--- src/rtl/ysyx_25060166_lsu_pkg.sv ---
// Shared encodings for the LSU: access sizes, strobe patterns, FSM states
// and the alignment rule used to reject an access before it reaches the bus.
package ysyx_25060166_lsu_pkg;

  localparam logic [1:0] SZ_BYTE = 2'd0;
  localparam logic [1:0] SZ_HALF = 2'd1;
  localparam logic [1:0] SZ_WORD = 2'd2;
  localparam logic [1:0] SZ_ILL  = 2'd3;

  localparam logic [3:0] WSTRB_NONE = 4'b0000;
  localparam logic [3:0] WSTRB_B    = 4'b0001;
  localparam logic [3:0] WSTRB_H    = 4'b0011;
  localparam logic [3:0] WSTRB_W    = 4'b1111;

  typedef enum logic [1:0] {
    ST_IDLE = 2'd0,
    ST_REQ  = 2'd1,
    ST_WAIT = 2'd2,
    ST_RESP = 2'd3
  } state_e;

  function automatic logic misaligned(input logic [1:0] size, input logic [1:0] off);
    return (size == SZ_ILL) || (size == SZ_HALF && off[0]) || (size == SZ_WORD && off != 2'b00);
  endfunction

endpackage

--- src/rtl/ysyx_25060166_lsu_lane.sv ---
// Byte-lane steering: store strobes and data replication, plus load
// extraction (shift to bit 0 and zero above the access size).
module ysyx_25060166_lsu_lane
  import ysyx_25060166_lsu_pkg::*;
(
  input  logic [1:0]  size,
  input  logic [1:0]  off,
  input  logic [31:0] wdata,
  input  logic [31:0] rdata,
  output logic [3:0]  wstrb,
  output logic [31:0] wdata_rep,
  output logic [31:0] rdata_ext
);

  logic [31:0] shifted;

  assign shifted = rdata >> {off, 3'b000};

  always_comb begin
    wstrb     = WSTRB_NONE;
    wdata_rep = wdata;
    rdata_ext = shifted;
    case (size)
      SZ_BYTE: begin
        wstrb     = WSTRB_B << off;
        wdata_rep = {4{wdata[7:0]}};
        rdata_ext = {24'h0, shifted[7:0]};
      end
      SZ_HALF: begin
        wstrb     = WSTRB_H << off;
        wdata_rep = {2{wdata[15:0]}};
        rdata_ext = {16'h0, shifted[15:0]};
      end
      SZ_WORD: wstrb = WSTRB_W;
      default: ;
    endcase
  end

endmodule

--- src/rtl/ysyx_25060166_lsu.sv ---
// RV32E load/store unit: one bus transaction per request, IDLE/REQ/WAIT/RESP.
// Optional WAIT timeout enabled by YSYX_25060166_LSU_TIMEOUT_EN.
module ysyx_25060166_lsu
  import ysyx_25060166_lsu_pkg::*;
#(
  parameter int WIDTH          = 32,
  parameter int TIMEOUT_CYCLES = 255
) (
  input  logic             clk,
  input  logic             rst_n,
  input  logic             req_valid,
  output logic             req_ready,
  input  logic             req_wen,
  input  logic [1:0]       req_size,
  input  logic [WIDTH-1:0] req_addr,
  input  logic [WIDTH-1:0] req_wdata,
  output logic             resp_valid,
  output logic [WIDTH-1:0] resp_rdata,
  output logic             resp_err,
  output logic             mem_req_valid,
  input  logic             mem_req_ready,
  output logic             mem_req_wen,
  output logic [WIDTH-1:0] mem_req_addr,
  output logic [WIDTH-1:0] mem_req_wdata,
  output logic [3:0]       mem_req_wstrb,
  input  logic             mem_resp_valid,
  input  logic [WIDTH-1:0] mem_resp_rdata,
  input  logic             mem_resp_err
);

  state_e           state_q, state_d;
  logic             wen_q, wen_d;
  logic [1:0]       size_q, size_d;
  logic [1:0]       off_q, off_d;
  logic [WIDTH-1:0] addr_q, addr_d;
  logic [WIDTH-1:0] wdata_q, wdata_d;
  logic [3:0]       wstrb_q, wstrb_d;
  logic [WIDTH-1:0] rdata_q, rdata_d;
  logic             err_q, err_d;
`ifdef YSYX_25060166_LSU_TIMEOUT_EN
  logic [7:0]       cnt_q, cnt_d;
`endif

  logic [1:0]       lane_size, lane_off;
  logic [3:0]       lane_wstrb;
  logic [WIDTH-1:0] lane_wdata, lane_rdata;

  // One lane instance serves both directions: request fields while IDLE,
  // the latched size/offset once the transaction is in flight.
  ysyx_25060166_lsu_lane u_lane (
    .size      (lane_size),
    .off       (lane_off),
    .wdata     (req_wdata),
    .rdata     (mem_resp_rdata),
    .wstrb     (lane_wstrb),
    .wdata_rep (lane_wdata),
    .rdata_ext (lane_rdata)
  );

  always_comb begin
    state_d   = state_q;
    wen_d     = wen_q;
    size_d    = size_q;
    off_d     = off_q;
    addr_d    = addr_q;
    wdata_d   = wdata_q;
    wstrb_d   = wstrb_q;
    rdata_d   = rdata_q;
    err_d     = err_q;
    lane_size = size_q;
    lane_off  = off_q;
`ifdef YSYX_25060166_LSU_TIMEOUT_EN
    cnt_d     = cnt_q;
`endif
    case (state_q)
      ST_IDLE: begin
        lane_size = req_size;
        lane_off  = req_addr[1:0];
        if (req_valid) begin
          wen_d   = req_wen;
          size_d  = req_size;
          off_d   = req_addr[1:0];
          addr_d  = {req_addr[WIDTH-1:2], 2'b00};
          wdata_d = lane_wdata;
          wstrb_d = req_wen ? lane_wstrb : WSTRB_NONE;
          if (misaligned(req_size, req_addr[1:0])) begin
            state_d = ST_RESP;
            err_d   = 1'b1;
            rdata_d = '0;
          end else begin
            state_d = ST_REQ;
          end
        end
      end
      ST_REQ: begin
        if (mem_req_ready) begin
          state_d = ST_WAIT;
`ifdef YSYX_25060166_LSU_TIMEOUT_EN
          cnt_d   = 8'd0;
`endif
        end
      end
      ST_WAIT: begin
        if (mem_resp_valid) begin
          state_d = ST_RESP;
          err_d   = mem_resp_err;
          rdata_d = wen_q ? '0 : lane_rdata;
        end
`ifdef YSYX_25060166_LSU_TIMEOUT_EN
        else if (cnt_q == 8'(TIMEOUT_CYCLES - 1)) begin
          state_d = ST_RESP;
          err_d   = 1'b1;
          rdata_d = '0;
        end else begin
          cnt_d = cnt_q + 8'd1;
        end
`endif
      end
      ST_RESP: state_d = ST_IDLE;
      default: state_d = ST_IDLE;
    endcase
  end

  always_ff @(posedge clk or negedge rst_n) begin
    if (!rst_n) begin
      state_q <= ST_IDLE;
      wen_q   <= 1'b0;
      size_q  <= SZ_BYTE;
      off_q   <= 2'b00;
      addr_q  <= '0;
      wdata_q <= '0;
      wstrb_q <= WSTRB_NONE;
      rdata_q <= '0;
      err_q   <= 1'b0;
`ifdef YSYX_25060166_LSU_TIMEOUT_EN
      cnt_q   <= 8'd0;
`endif
    end else begin
      state_q <= state_d;
      wen_q   <= wen_d;
      size_q  <= size_d;
      off_q   <= off_d;
      addr_q  <= addr_d;
      wdata_q <= wdata_d;
      wstrb_q <= wstrb_d;
      rdata_q <= rdata_d;
      err_q   <= err_d;
`ifdef YSYX_25060166_LSU_TIMEOUT_EN
      cnt_q   <= cnt_d;
`endif
    end
  end

  // State resets to IDLE, so req_ready is gated to stay low while in reset.
  assign req_ready     = (state_q == ST_IDLE) && rst_n;
  assign resp_valid    = (state_q == ST_RESP);
  assign resp_rdata    = rdata_q;
  assign resp_err      = err_q;
  assign mem_req_valid = (state_q == ST_REQ);
  assign mem_req_wen   = wen_q;
  assign mem_req_addr  = addr_q;
  assign mem_req_wdata = wdata_q;
  assign mem_req_wstrb = wstrb_q;

endmodule
--- config.mk ---
export PLATFORM = ihp-sg13g2
export DESIGN_NAME = ysyx_25060166_lsu
export DESIGN_NICKNAME = d
export VERILOG_FILES = /design/src/rtl/ysyx_25060166_lsu_pkg.sv /design/src/rtl/ysyx_25060166_lsu_lane.sv /design/src/rtl/ysyx_25060166_lsu.sv
export SDC_FILE = /design/constraint.sdc
export NUM_CORES = 1
export LEC_CHECK = 0
export BUFFER_PORTS_ARGS = -buffer_cell sg13g2_buf_2
export CORE_MARGIN = 24
export CORE_UTILIZATION = 40
export CTS_CLUSTER_DIAMETER = 120
export DETAILED_ROUTE_END_ITERATION = 12
export GPL_TIMING_DRIVEN = 0
export PLACE_DENSITY_LB_ADDON = 0.3
export SKIP_CTS_REPAIR_TIMING = 1
export SYNTH_ARGS = -nofsm -noshare
export SYNTH_HDL_FRONTEND = slang
export SYNTH_HIERARCHICAL = 1
export SYNTH_SLANG_ARGS = --single-unit
export TNS_END_PERCENT = 5
--- constraint.sdc ---
create_clock -name clk -period 4.2 [get_ports clk]
set_clock_uncertainty 0.15 [all_clocks]
set_input_delay 0.21 -clock clk [delete_from_list [all_inputs] [get_ports clk]]
set_output_delay 0.21 -clock clk [all_outputs]
set_load 0.005 [all_outputs]
# [Yosys cells after proc, flatten, opt, wreduce, memory -nomap -nowiden]
# Cells that the tools add are included.
[op_classes] n_eq_ne=12 n_shift=3 muxes=20 n_reduce_logical=12
[ops] operator="$pmux W32 S2" count=3
[ops] operator="$mux W32" count=4
[ops] operator="$shr A32 B5 Y32" count=1
[ops] operator="$mux W2" count=6
[ops] operator="$pmux W4 S3" count=1
[ops] operator="$eq A2 B2 Y1 const B" count=5
[ops] operator="$pmux W2 S4" count=1
[ops] operator="$eq A2 B1 Y1 const B" count=3
[ops] operator="$ne A2 B2 Y1 const B" count=3
[ops] operator="$logic_not A2 Y1" count=2
[ops] operator="$mux W4" count=1
[ops] operator="$reduce_and A4 Y1" count=1
[ops] operator="$reduce_bool A2 Y1" count=2
[ops] operator="$shl A1 B2 Y4 const A" count=1
[ops] operator="$shl A2 B2 Y4 const A" count=1
[ops] operator="$logic_and A1 B1 Y1" count=3
[ops] operator="$mux W1" count=3
[ops] operator="$reduce_and A3 Y1" count=1
[ops] operator="$logic_or A1 B1 Y1" count=2
[ops] operator="$ne A2 B1 Y1 const B" count=1
[ops] operator="$pmux W1 S2" count=1
[ops] operator="$reduce_and A2 Y1" count=1
[totals] ff_bits=106 input_bits=105

# [Longest topological paths before layout]
# Gate-level depths: netlist (run 1).
[depth] word_depth=7 depth_mapped=10 depth_no_buf=8

# [Hierarchy]
# Netlist (run 1), hierarchy kept.
[modules_own_cells] mod="ysyx_25060166_lsu" instances=1 cells_per_inst=297 area_per_inst_um2=7669.4
[modules_own_cells] mod="ysyx_25060166_lsu_lane" instances=1 cells_per_inst=178 area_per_inst_um2=1807.1

# [Worst setup path after synthesis (run 1)]
# OpenSTA, ideal clock, no wires.
[synth_timing] path_type="register -> register" start="register state_q[0]" end="register rdata_q[15] (netlist: resp_rdata[15])" setup_ps=119 arrival_time_ps=1170 setup_slack_ps=2762 stages_incl_launch_ff=11 period_less_slack_ps=1438 path_cell_list="dfrbpq_1 nor2_2 mux2_1 buf_8 or2_1 buf_4 buf_8 nand3_1 o21ai_1 and2_1 a21o_1"
[synth_via] elab_chain_len=7 elab_cells_between_ends=16
[synth_lines] item="start, declared" line_no="ysyx_25060166_lsu.sv:31" rtl="state_e state_q, state_d;"
[synth_lines] item="start signal, assigned" line_no="ysyx_25060166_lsu.sv:139" rtl="state_q <= state_d;"
[synth_lines] item="$logic_not A2 Y1 *" line_no="ysyx_25060166_lsu.sv:75" rtl="case (state_q)"
[synth_lines] item="$mux W2 *" line_no="ysyx_25060166_lsu.sv:75"
[synth_lines] item="net lane_size[0]" line_no="ysyx_25060166_lsu.sv:44" rtl="logic [1:0] lane_size, lane_off;"
[synth_lines] item="$eq A2 B1 Y1 or $logic_not A2 Y1 (tied branches)" line_no="ysyx_25060166_lsu_lane.sv:23" rtl="case (size)"
[synth_lines] item="$pmux W32 S2 *" line_no="ysyx_25060166_lsu_lane.sv:23"
[synth_lines] item="net lane_rdata[15]" line_no="ysyx_25060166_lsu.sv:46" rtl="logic [WIDTH-1:0] lane_wdata, lane_rdata;"
[synth_lines] item="$mux W32 *" line_no="ysyx_25060166_lsu.sv:107" rtl="rdata_d = wen_q ? '0 : lane_rdata;"
[synth_lines] item="$mux W32 *" line_no="ysyx_25060166_lsu.sv:104" rtl="if (mem_resp_valid) begin"
[synth_lines] item="$pmux W32 S2 *" line_no="ysyx_25060166_lsu.sv:75"
[synth_lines] item="end signal, assigned" line_no="ysyx_25060166_lsu.sv:146" rtl="rdata_q <= rdata_d;"
[synth_lines] item="end, declared" line_no="ysyx_25060166_lsu.sv:38" rtl="logic [WIDTH-1:0] rdata_q, rdata_d;"
# Mark *: on every way through the listed nets, which the timed path passes. The rest lies on a longest branch. The select of a mux whose other input is x is not followed.
# A chain may end at the register's enable or synchronous reset.

# [Final worst setup path (run 1)]
[layout_timing] start="register state_q[0]" end="register rdata_q[11] (netlist: resp_rdata[11])"
[layout_via] elab_chain_len=7 elab_cells_between_ends=16
[layout_lines] item="$logic_not A2 Y1" line_no="ysyx_25060166_lsu.sv:75"
[layout_lines] item="$mux W2" line_no="ysyx_25060166_lsu.sv:75"
[layout_lines] item="net lane_off[1]" line_no="ysyx_25060166_lsu.sv:44"
[layout_lines] item="$shr A32 B5 Y32" line_no="ysyx_25060166_lsu_lane.sv:17" rtl="assign shifted = rdata >> {off, 3'b000};"
[layout_lines] item="$pmux W32 S2" line_no="ysyx_25060166_lsu_lane.sv:23"
[layout_lines] item="net lane_rdata[11]" line_no="ysyx_25060166_lsu.sv:46"
[layout_lines] item="$mux W32" line_no="ysyx_25060166_lsu.sv:107"
[layout_lines] item="$mux W32" line_no="ysyx_25060166_lsu.sv:104"
[layout_lines] item="$pmux W32 S2" line_no="ysyx_25060166_lsu.sv:75"
# The timed path passes the listed nets, and every way through them passes these cells. The select of a mux whose other input is x is not followed.

==> results.yml, run 1 <==
floorplan:
  rows: 40
  design.die.area_um2: 40800
  die_w_um: 202
  start_util_pct: 40.8
  core_um2: 23200
  die_y_um: 202
  io_pins: 210
  taps: 0
clocking:
  clk_transition_reported_paths_ns: 0.03
  h-tree-depth: 4
  cts_max_path_buffers: 2
  cts-buffers-inserted: 17
  cts_sinks: 106
  clk_latency_ns: 0.30
  cts_root_buf: "buf_8"
  cts_tree: "done"
cells_and_area:
  register_area_um2: 5190
  antennaDiodeCount: 0
  drive_gt1_share_pct: 31.5
  multiInputGateArea_um2: 3850
  area_growth_pct: 38.1
  nets: 891
  n_fill_cell: 1251
detailed_routing:
  antenna_left: 0
  via_per_inst: 5.78
  vias: 4564
  first_pass_iters: 4
  drt-total-wl_mm: 26.5
  drt_iter0_drc: 246
  drc: 0
  wire_per_inst_um: 33.6
power:
  p_seq_share_pct: 46.0
  netSwitchingPower_w: 0.00122
  cellLeakagePower_nw: 737
  swShare_pct: 26.3
  intPower_w: 0.00343
  ir_worst_vdd_uv: 3800
  pwr-share-comb_pct: 35.3
  power_density_nw_per_um2: 356
  clock_power_share_pct: 18.7
outcome:
  violations: "fanout limit"
  outcome: "complete, but fails checks"
run:
  maxCapViolations: 0
yosys:
  yosysUniqueCellTypes: 24
  synth_ff_type: "dfrbpq_1"
  syn_area_um2: 9480
  synthTopCellsByArea: "dfrbpq_1, mux2_1, and2_1, a21o_1, nand2_1"
  yosysTopAreaCell: "dfrbpq_1"
  synth_top_area_share_pct: 54.8
  synth_common_cells: "dfrbpq_1, mux2_1, and2_1"
  yosys.cell_count.top_type: "dfrbpq_1"
  ys_warn_count: 4
  ys_seq_area_share_pct: 54.8
  syn_avg_cell_area_um2: 20.0
  ys_ff_latch: 106
  syn_inst: 475
sta:
  maxSlewHeadroom_pct: 86.9
  fin_ws_ns: 2.27
  tns_ns: 0
  period_share_pct: 45.9
  min_period_ns: 1.93
  max_slew.worst_pin.slew_ns: 0.328
  rsz0062_at_grt: "false"
  final_hold_viol_count: 0
  slew_viol_final: 0
  drv_fanout: 1
  setup_viol: 0
  fmax_ghz: 0.518
global_route:
  grt_pass1_vias: 4811
  grt_overflow: 0
  grt_pass1_wl_mm: 36.9
  gr-usage-all-layers_pct: 8.22
  grt_max_degree: 17
  antenna_found_initial: 0
worst_setup_path:
  end_kind: "register"
  required_ns: 4.23
  worstPathArrival_ns: 1.96
  worstSetupStartpointType: "register"
  path_class: "register to register"
  crit_fanout: 8
placement:
  dp.final_hpwl_mm: 21.4
  pre_cts_ws_ns: 2.23
  place.gp.congestion: 0.573
  io_buffers: 207
min_path:
  worstHoldPathType: "input port to register"
[cell type report]
cell class / count / area share (%)
clock buffers: 17 / 5.72
tie cells: 2 / 0.111
inverters: 4 / 0.180
multi-input cells: 324 / 29.4
plain buffers: 40 / 3.11
flip-flops and latches: 106 / 39.7
clock inverters: 6 / 0.250
repair buffers: 291 / 21.6
[worst max-delay path, stage by stage (launching register included)]
cell and delay [ns]:
dfrbpq_1 0.23, nor2_2 0.21, mux2_1 0.25, buf_4 0.11, buf_1 0.19, nor2b_2 0.10, buf_1 0.19, nand3_1 0.12
o21ai_1 0.06, and2_1 0.12, a21o_1 0.07
[cells in the final DEF (no fill, tap or decap), types with 31 or more instances in the layout]
cell type,count
buf_2,216
dlygate4sd3_1,37
buf_1,68
and2_1,49
nand2_1,45
a21o_1,34
mux2_1,94
dfrbpq_1,106
o21ai_1,32
a21oi_1,31
[power groups by stage]
| stage | logic, W | clock network [W] | registers (W) |
|---|---|---|---|
| after floorplan | 0.000913 | 0 | 0.00213 |
| after global routing | 0.00179 | 0.000925 | 0.00218 |
| after global placement | 0.00152 | 0 | 0.00214 |
| final | 0.00164 | 0.000870 | 0.00214 |
| after CTS | 0.00163 | 0.000887 | 0.00215 |
| after detailed placement | 0.00163 | 0 | 0.00215 |
[state kept, by name, summed over array words and instances, names as in the netlist]
register,count
mem_req_wstrb,4
resp_rdata,32
size_q,2
resp_err,1
off_q,2
mem_req_addr,30
mem_req_wdata,32
state_q,2
mem_req_wen,1
[routing by layer]
layer / vias up / global-route usage, % / wire (µm)
Metal2: 2143 / 19.6 / 13800
Metal3: 83 / 13.5 / 11900
Metal1: 2338 / - / -
Metal5: - / 0 / 0
Metal4: 0 / 0.393 / 821
[path summary, 6_finish.rpt]
kind / from / end / slack (ns) / cells after the start
worst max-delay path: state_q[0] / resp_rdata[11] / 2.27 / 10
worst min-delay path: mem_resp_valid / resp_err / 0.03 / 4
worst max register to register: state_q[0] / resp_rdata[11] / 2.27 / 10
worst min register to register: size_q[0] / size_q[0] / 0.13 / 2
max in group asynchronous: rst_n / mem_req_wdata[14] / 3.13 / 5
min in group asynchronous: rst_n / resp_rdata[20] / 0.25 / 3
[kinds of logic after synthesis]
group                  share of synthesized area [%]
AO/OA/AOI/OAI                                   10.8
buffers and inverters                           4.54
flip-flops                                      54.8
multiplexers                                    18.0
other                                         0.0766
AND/OR/NAND/NOR                                 11.8
[through the flow]
stage / std cells / hold WS (ns) / instance area (µm²) / power [W] / util [%]
floorplan: 476 / 0.112 / 9480 / 0.00304 / -
finish: 790 / 0.0324 / 13100 / 0.00466 / 56.4
CTS: 752 / -0.0715 / 12500 / 0.00466 / 53.7
global placement: 683 / 0.122 / 11400 / 0.00367 / 48.9
global route: 790 / 0.0146 / 13100 / 0.00490 / 56.4
detailed placement: 729 / 0.128 / 11700 / 0.00378 / 50.4
Power figures use the tool's default switching activity.
==> run 2, diff against run 1 <==
clock period = 2 ns   (was 4.2 ns; I/O delays follow)
==> results.yml, run 2 (synthesis results as in run 1) <==
global_route:
  gr-max-usage-layer: "Metal2"
  grt_use_metal2_pct: 19.6
  grt_max_degree: 17
  use_metal3_pct: 13.5
  grt_use_metal4_pct: 0.393
  grt_pass1_vias: 4811
  gr-usage-all-layers_pct: 8.22
  grt_overflow: 0
  grt_pass1_wl_mm: 36.9
  antenna_found_initial: 0
floorplan:
  start_util_pct: 40.8
  io_pins: 210
  design.die.area_um2: 40800
  core_um2: 23200
  die_w_um: 202
  rows: 40
  taps: 0
  die_y_um: 202
worst_setup_path:
  startpoint: "state_q[1]"
  r2r-end: "mem_req_addr[11]"
  end_kind: "register"
  crit_chain: "nor2_2 > buf_1 > nand2_2 > buf_4 > buf_1 > buf_4 > buf_1 > mux2_1"
  rrSetupSlack_ns: 0.16
  cp_num_buf_inv: 5
  slowest_stage: "buf_1"
  r2r_start: "state_q[1]"
  rr_worst_depth: 8
  crit_cells: 8
  crit_fanout: 8
  worstSetupStartpointType: "register"
  worstPathArrival_ns: 1.87
  path_class: "register to register"
  worstSetupEndpoint: "mem_req_addr[11]"
  cp_slowest_stage_delay_ns: 0.27
  required_ns: 2.03
  crit_top_cell: "buf_1"
  crit_family: "buffers and inverters"
sta:
  fin_ws_ns: 0.159
  period_share_pct: 92.0
  fmax_ghz: 0.543
  min_period_ns: 1.84
  slew_viol_final: 0
  drv_fanout: 1
  tns_ns: 0
  rsz0062_at_grt: "false"
  maxSlewHeadroom_pct: 86.2
  whs_ns: -0.0154
  max_slew.worst_pin.slew_ns: 0.347
  setup_viol: 0
  final_hold_viol_count: 2
placement:
  dp.cells: 729
  dp.final_hpwl_mm: 21.4
  io_buffers: 207
  place.gp.congestion: 0.573
  pre_cts_ws_ns: 0.0292
min_path:
  worstHoldPathType: "input port to register"
  hp-start: "req_valid"
cells_and_area:
  drive_gt1_share_pct: 29.7
  layout_commonest_cell: "buf_2"
  utilization_pct: 59.9
  n_fill_cell: 1187
  mostFrequentLayoutCells: "buf_2, dfrbpq_1, mux2_1"
  layoutNonFillerInstCount: 842
  area_growth_pct: 46.9
  antennaDiodeCount: 0
  nets: 943
power:
  pwr-share-comb_pct: 36.1
  netSwitchingPower_w: 0.00261
  clock_power_share_pct: 18.4
  p_seq_share_pct: 45.4
  cellLeakagePower_nw: 704
  swShare_pct: 26.3
  intPower_w: 0.00730
  power_density_nw_per_um2: 713
  ir_worst_vdd_uv: 8410
clocking:
  cts_sinks: 106
  clk_transition_reported_paths_ns: 0.03
  cts_max_path_buffers: 2
  cts-buffers-inserted: 17
  cts_root_buf: "buf_8"
  cts_tree: "done"
  h-tree-depth: 4
  clk_latency_ns: 0.30
run:
  maxCapViolations: 0
detailed_routing:
  vias: 4906
  drt-total-wl_mm: 27.7
  drt_iter0_drc: 293
  drc: 0
  first_pass_iters: 5
  via_per_inst: 5.83
  antenna_left: 0
  wire_per_inst_um: 32.9
outcome:
  outcome: "complete, but fails checks"
  violations: "hold timing, fanout limit"
==> run 2: cell types whose count changed in the layout (fill, tap and decap cells not counted) <==
cell,change
nor3_2,+1
buf_1,+3
dlygate4sd3_1,+49
nor3_1,-1
==> run 2: area by class of cell <==
type / instances / area (µm²) / share of cell area (%)
Buffer: 40 / 406 / 2.92
Clock buffer: 17 / 749 / 5.38
Clock inverter: 6 / 32.7 / 0.235
Inverter: 4 / 23.6 / 0.169
Multi-Input combinational cell: 324 / 3850 / 27.7
Sequential cell: 106 / 5190 / 37.3
Tie cell: 2 / 14.5 / 0.104
Timing Repair Buffer: 343 / 3650 / 26.2
==> run 2: routing by layer <==
layer	routed length, µm	part of all wire (%)	up-vias
Metal3	12100	44	156
Metal5	3	0.011	-
Metal1	-	-	2442
Metal4	1290	4.6	2
Metal2	14300	52	2306
==> run 2: how the worst min path moves through the flow <==
| stage | slack (ns) | end | cells after the start |
|---|---|---|---|
| finish | -0.02 | state_q[0] | 4 |
| CTS | -0.18 | mem_req_addr[22] | 2 |
| global route | 0.001 | resp_rdata[8] | 5 |
| floorplan | 0.05 | mem_req_addr[10] | 0 |
| detailed placement | 0.13 | size_q[0] | 2 |
| global placement | 0.12 | size_q[0] | 2 |
==> run 2: stage by stage <==
stage	power, W	instance area, µm²
after global routing	0.0104	13900
after detailed placement	0.00794	11700
final	0.00992	13900
after CTS	0.00979	12500
after floorplan	0.00639	9480
after global placement	0.00770	11400
==> run 2: power by group through the flow <==
stage	clock (W)	combinational, W	sequential (W)
3_3_place_gp	0	0.00320	0.00450
5_1_grt	0.00194	0.00389	0.00459
4_1_cts	0.00186	0.00342	0.00451
3_5_place_dp	0	0.00342	0.00452
6_report	0.00183	0.00358	0.00451
2_1_floorplan	0	0.00192	0.00447
==> run 2: worst min-delay path, stage by stage <==
cell and delay, ns:
buf_2 0.07, nand2b_1 0.04, a21o_1 0.13, nand2_1 0.05
